`src/rtl/mem_responder.sv`:
```
`default_nettype none
//============================================================================
// Module   : mem_responder
// Purpose  : Memory-side responder for CPU fetch/load/store requests. Each
//            request is served from an internal byte-wide RAM after
//            WAIT_STATES extra cycles. Read data or a write acknowledgement
//            is then returned on a valid/ready response channel. Only one
//            request is in flight at a time.
// Revision : 1.0 - initial release
//----------------------------------------------------------------------------
// Parameters
//   DEPTH        number of 8-bit words implemented (2..256). Legal addresses
//                are 0..DEPTH-1.
//   WAIT_STATES  extra cycles between request accept and response (0..15).
//                The wait counter is 4 bits wide.
// Ports
//   clk          system clock, rising edge
//   reset        asynchronous reset, active low (0 = in reset)
//   req_valid    request present
//   req_ready    responder can accept a request (IDLE only)
//   req_write    1 = store, 0 = load/fetch
//   req_addr     word address
//   req_wdata    store data
//   rsp_valid    response present (RESPOND state)
//   rsp_ready    requester accepts the response
//   rsp_rdata    load data (0 for writes and for errors)
//   rsp_err      address was >= DEPTH
//   busy         FSM is not in IDLE
// Optional feature (macro MEMRSP_LOAD_PORT_EN)
//   ld_en        program preload enable. Acts in IDLE only and blocks requests.
//   ld_addr      preload address. Ignored when >= DEPTH.
//   ld_data      preload data
//============================================================================
module mem_responder #(
   parameter int DEPTH       = 256,
   parameter int WAIT_STATES = 1
) (
   input  logic       clk,
   input  logic       reset,
   input  logic       req_valid,
   output logic       req_ready,
   input  logic       req_write,
   input  logic [7:0] req_addr,
   input  logic [7:0] req_wdata,
   output logic       rsp_valid,
   input  logic       rsp_ready,
   output logic [7:0] rsp_rdata,
   output logic       rsp_err,
   output logic       busy
`ifdef MEMRSP_LOAD_PORT_EN
   ,
   input  logic       ld_en,
   input  logic [7:0] ld_addr,
   input  logic [7:0] ld_data
`endif
);

   localparam int         AW       = (DEPTH > 1) ? $clog2(DEPTH) : 1;
   localparam logic [3:0] CNT_INIT = (WAIT_STATES > 0) ? 4'(WAIT_STATES - 1) : 4'd0;

   typedef enum logic [1:0] {
      IDLE    = 2'd0,
      ACCESS  = 2'd1,
      RESPOND = 2'd2
   } state_t;

   state_t     state;
   state_t     state_nxt;
   logic [3:0] cnt;
   logic       accept;
   logic       do_access;
   logic       ld_active;

   // Request captured at the accept edge. It is used by the deferred access.
   logic       lat_write;
   logic [7:0] lat_addr;
   logic [7:0] lat_wdata;

   logic [7:0] rdata_q;
   logic       err_q;

   logic [7:0] mem [0:DEPTH-1];

   // Access operands. With zero wait states the access happens at the accept
   // edge, so the live request inputs are used. Otherwise the latched copy is
   // used, which keeps later changes on req_* from reaching the access.
   logic       acc_write;
   logic [7:0] acc_addr;
   logic [7:0] acc_wdata;
   logic       acc_in_range;
   logic [7:0] acc_rdata;

`ifdef MEMRSP_LOAD_PORT_EN
   logic       ld_in_range;
   // Gating with reset stops a preload while reset is asserted.
   assign ld_active   = ld_en & reset & (state == IDLE);
   assign ld_in_range = ({1'b0, ld_addr} < 9'(DEPTH));
`else
   assign ld_active   = 1'b0;
`endif

   assign acc_write    = (state == IDLE) ? req_write : lat_write;
   assign acc_addr     = (state == IDLE) ? req_addr  : lat_addr;
   assign acc_wdata    = (state == IDLE) ? req_wdata : lat_wdata;
   // Use a 9-bit compare so that DEPTH = 256 is representable.
   assign acc_in_range = ({1'b0, acc_addr} < 9'(DEPTH));
   assign acc_rdata    = (acc_in_range && !acc_write) ? mem[acc_addr[AW-1:0]] : 8'h00;

   //-------------------------------------------------------------------------
   // FSM: state register
   //-------------------------------------------------------------------------
   always_ff @(posedge clk or negedge reset) begin
      if (!reset) begin
         state <= IDLE;
      end else begin
         state <= state_nxt;
      end
   end

   //-------------------------------------------------------------------------
   // FSM: next state and handshake strobes
   //-------------------------------------------------------------------------
   always_comb begin
      state_nxt = state;
      req_ready = 1'b0;
      accept    = 1'b0;
      do_access = 1'b0;
      case (state)
         IDLE: begin
            // req_ready is held low during reset so that nothing can be
            // accepted until reset is released.
            req_ready = reset & ~ld_active;
            accept    = req_valid & req_ready;
            if (accept) begin
               if (WAIT_STATES == 0) begin
                  do_access = 1'b1;
                  state_nxt = RESPOND;
               end else begin
                  state_nxt = ACCESS;
               end
            end
         end
         ACCESS: begin
            if (cnt == 4'd0) begin
               do_access = 1'b1;
               state_nxt = RESPOND;
            end
         end
         RESPOND: begin
            if (rsp_ready) begin
               state_nxt = IDLE;
            end
         end
         default: state_nxt = IDLE;
      endcase
   end

   //-------------------------------------------------------------------------
   // Request latch, wait counter and response registers
   //-------------------------------------------------------------------------
   always_ff @(posedge clk or negedge reset) begin
      if (!reset) begin
         cnt       <= 4'd0;
         lat_write <= 1'b0;
         lat_addr  <= 8'h00;
         lat_wdata <= 8'h00;
         rdata_q   <= 8'h00;
         err_q     <= 1'b0;
      end else begin
         if (accept) begin
            lat_write <= req_write;
            lat_addr  <= req_addr;
            lat_wdata <= req_wdata;
            cnt       <= CNT_INIT;
         end else if ((state == ACCESS) && (cnt != 4'd0)) begin
            cnt <= cnt - 4'd1;
         end

         if (do_access) begin
            rdata_q <= acc_rdata;
            err_q   <= ~acc_in_range;
         end else if ((state == RESPOND) && rsp_ready) begin
            rdata_q <= 8'h00;
            err_q   <= 1'b0;
         end
      end
   end

   //-------------------------------------------------------------------------
   // RAM write port. Reset does not clear the RAM. A write that is still
   // waiting in ACCESS is dropped if reset arrives first, because reset
   // returns the FSM to IDLE before the access edge.
   //-------------------------------------------------------------------------
   always_ff @(posedge clk) begin
      if (do_access && acc_write && acc_in_range) begin
         mem[acc_addr[AW-1:0]] <= acc_wdata;
      end
`ifdef MEMRSP_LOAD_PORT_EN
      else if (ld_active && ld_in_range) begin
         mem[ld_addr[AW-1:0]] <= ld_data;
      end
`endif
   end

   assign rsp_valid = (state == RESPOND);
   assign rsp_rdata = rdata_q;
   assign rsp_err   = err_q;
   assign busy      = (state != IDLE);

endmodule
`default_nettype wire

```
`config.mk`:
```
export PLATFORM = ihp-sg13g2
export DESIGN_NAME = mem_responder
export DESIGN_NICKNAME = d
export VERILOG_FILES = /design/src/rtl/mem_responder.sv
export SDC_FILE = /design/constraint.sdc
export NUM_CORES = 2
export LEC_CHECK = 0
export BUFFER_PORTS_ARGS = -buffer_cell sg13g2_buf_4
export CORE_MARGIN = 25
export CORE_UTILIZATION = 45
export DETAILED_ROUTE_END_ITERATION = 7
export PLACE_DENSITY = 0.64
export SLEW_MARGIN = 20
export SYNTH_ARGS = -nofsm -noshare
export SYNTH_HDL_FRONTEND = slang
export SYNTH_SLANG_ARGS = --single-unit
```
`constraint.sdc`:
```
create_clock -name clk -period 3.2 [get_ports clk]
set_clock_uncertainty 0.05 [all_clocks]
set_input_delay 0.32 -clock clk [delete_from_list [all_inputs] [get_ports clk]]
set_output_delay 0.32 -clock clk [all_outputs]
set_load 0.01 [all_outputs]
```
==> results.toml <==
[status]
status = "finished with violations"
failed_checks = "max-fanout violations"

[placement]
port-buffer-count = 31
dpl-instance-area_sq_um = 186000
routabilityCongestion = 0.500
hpwl_um = 329000

[logic_synthesis]
yosys.area.top_type = "dfrbpq_1"
yosysSeqAreaShare = 0.570
synth.avg_cell_area_sq_um = 18.4
synth_cells = 9701
synth_top_area_frac = 0.570
ys.flop_type = "dfrbpq_1"
yosysUniqueCellTypes = 39
yosys-top-cells-area = "dfrbpq_1 57%, a21oi_1 11%, nor2_1 9.6%, buf_8 7.1%, a22oi_1 6.3%"
ys.warnings.count = 1
yosys-top-cells-count = "2355 x nor2_1, 2115 x a21oi_1, 2079 x dfrbpq_1"
yosys_register_bits = 2079
syn-cell-area_sq_um = 179000
yosysMostFrequentCell = "nor2_1"

[sta]
slew_headroom = 0.652
slew_viol_final = 0
tightest_slew_ns = 0.874
hold_ws_ns = 0.250
finalCritPeriodShare = 0.940
rsz0062_at_grt = "no"
hold_violations = 0
tns_ns = 0
period_minus_slack_ns = 3.01
setup_viol = 0
fmax_ghz = 0.332
drv_fanout = 1

[worst_setup_path]
cp-start-kind = "register"
worst-path-stages = 15
path_cells = "nor2_2 -> inv_8 -> buf_1 -> and2_1 -> a21oi_1 -> buf_8 -> buf_4 -> buf_8 -> buf_2 -> nand2b_1 -> a21oi_1 -> nor3_1 -> a22oi_1 -> nor4_2 -> o21ai_1"
crit_slowest_cell = "a21oi_1"
critical_path.top_delay_family = "compound AO/OA/AOI/OAI gates"
crit_start = "state[0]$_DFFE_PN0P_"
r2r-end = "rsp_rdata[0]$_DFFE_PN0P_"
worst_setup_path_end_kind = "register"
crit_required_ns = 3.47
critPathCapture = "rsp_rdata[0]$_DFFE_PN0P_"
reg2reg_depth = 15
reg2reg_slack_ns = 0.19
cp_max_fo = 8
timing.rr.start = "state[0]$_DFFE_PN0P_"
crit_buf_inv = 6
critPathKind = "register to register"
cp_data_arrival_time_ns = 3.28
slowest_delay_ns = 0.34

[global_route]
antenna_found_initial = 8
grt_pass1_vias = 78532
grt_max_degree = 17
grt_usage = 0.116
grt_overflow = 0
grt_pass1_wl_um = 622000

[floorplan]
start_util = 0.452
die_area_sq_um = 463000
n_tap_cell = 0
row_count = 166
core_area_sq_um = 395000
die_height_um = 680
ios = 33
die_w_um = 680

[cts]
cts_tree = "done"
clk_latency_ns = 0.47
cts_sinks = 2079
cts_htree_levels = 6
clockBufferDepth = 4
clk_pin_slew_ns = 0.02
cts_made_buffers = 341
cts-root-buf = "buf_16"

[layout]
multi_input_area_sq_um = 56700
nNetsFinal = 12543
fin_area_sq_um = 203000
synthToLayoutAreaGrowth_pct = 13.5
fillCellCount = 21932
fin_util = 0.514
area.sequential_sq_um = 102000
layout-drive-gt1-share = 0.0533

[routing]
vias = 79682
ant_nets = 0
wl_per_cell_um = 34.2
firstDrtPassIters = 5
wl_um = 429000
detail_route.vias_per_cell = 6.36
post-route-drc-count = 0
drt_iter0_drc = 5466

[pwr]
ir_drop_v = 0.00758
powerDensity_nw_per_um2 = 365
p_leak_nw = 13200

[job]
maxCapViolations = 0

[hold_path]
worstHoldPathType = "register to register"
-- worst min path at each step --
stage,startpoint,end,depth (start not counted)
2_1_floorplan,mem[0][0]$_DFFE_PP_,mem[0][0]$_DFFE_PP_,2
3_3_place_gp,cnt[3]$_DFFE_PN0P_,cnt[3]$_DFFE_PN0P_,2
3_5_place_dp,mem[75][5]$_DFFE_PP_,mem[75][5]$_DFFE_PP_,2
4_1_cts,reset,lat_wdata[4]$_DFFE_PN0P_,2
5_1_grt,reset,lat_wdata[4]$_DFFE_PN0P_,2
6_report,mem[4][7]$_DFFE_PP_,mem[4][7]$_DFFE_PP_,2
-- power by group --
group,internal [mW],total [mW],switching (mW)
logic,2.85,10.7,7.83
registers,38.2,39.0,0.840
clock network,16.1,24.3,8.20
-- metal layers --
metal,vias up,track usage,routed length (um)
Metal5,-,0.000637,1430
Metal4,81,0.00626,24700
Metal3,2739,0.194,197000
Metal2,37761,0.268,206000
Metal1,39101,-,-
-- state kept, by name (all words and copies together) (netlist names) --
name	cells
lat_wdata	8
lat_write	1
mem	2048
cnt	4
lat_addr	8
state	2
rsp_rdata	8
-- worst min-delay path, delay by kind of cell (launching register included) --
family,cells,cell delay (ns)
and+or+nand+nor,1,0.06
DFF,1,0.17
AOI/OAI and AO/OA,1,0.03
-- logic make-up after synthesis --
logic type / after synthesis / share of synthesized area
flip-flops: 2079 / 0.570
AND/OR/NAND/NOR: 3211 / 0.141
AO/OA/AOI/OAI: 3193 / 0.173
other: 2 / 0.0000812
multiplexers: 27 / 0.00277
buffers and inverters: 1189 / 0.113
-- final cells by class --
cell class / count / share of cell area
flip-flops and latches: 2079 / 0.502
multi-input cells: 6431 / 0.279
clock buffers: 353 / 0.0789
tie cells: 2049 / 0.0733
repair buffers: 1616 / 0.0663
inverters: 4 / 0.000170
clock inverters: 1 / 0.0000268
diodes: 1 / 0.0000268
-- timing repair --
action                                 4_1_cts  5_1_grt
resized for setup                            0        5
setup endpoints to repair                    0        7
endpoints found under the hold margin       21        0
setup buffers                                0        6
hold buffers                                20        0
-- cell usage in the layout, fill, tap and decap left out, types with 2 or more instances in the layout --
| cell type | n |
|---|---|
| buf_1 | 1309 |
| mux2_1 | 24 |
| a21o_1 | 10 |
| nor4_1 | 10 |
| o21ai_1 | 17 |
| buf_8 | 46 |
| buf_2 | 174 |
| or2_1 | 9 |
| nor2b_2 | 4 |
| a21oi_2 | 3 |
| a221oi_1 | 2 |
| inv_1 | 4 |
| nor2_2 | 3 |
| nand3_1 | 567 |
| nor3_1 | 11 |
| or4_1 | 7 |
| mux2_2 | 3 |
| nand2_2 | 4 |
| nand2_1 | 63 |
| tiehi | 2048 |
| and3_1 | 4 |
| or3_1 | 2 |
| dfrbpq_1 | 2079 |
| buf_4 | 67 |
| a22oi_1 | 1046 |
| a21oi_1 | 2115 |
| nand3b_1 | 2 |
| dlygate4sd3_1 | 20 |
| nand2b_1 | 7 |
| nor2b_1 | 16 |
| and2_1 | 21 |
| nor2_1 | 2354 |
| nor4_2 | 8 |
| buf_16 | 353 |
| nand4_1 | 92 |
| and4_1 | 25 |
-- stage by stage --
step / setup slack (ns) / power [mW] / instances
global route: 0.0146 / 76.0 / 12534
CTS: 0.0731 / 73.8 / 12527
global placement: 0.135 / 49.6 / 12153
detailed placement: 0.126 / 49.7 / 12153
finish: 0.191 / 74.0 / 12534
floorplan: 1.44 / 45.7 / 11748
Power figures use the tool's default switching activity.
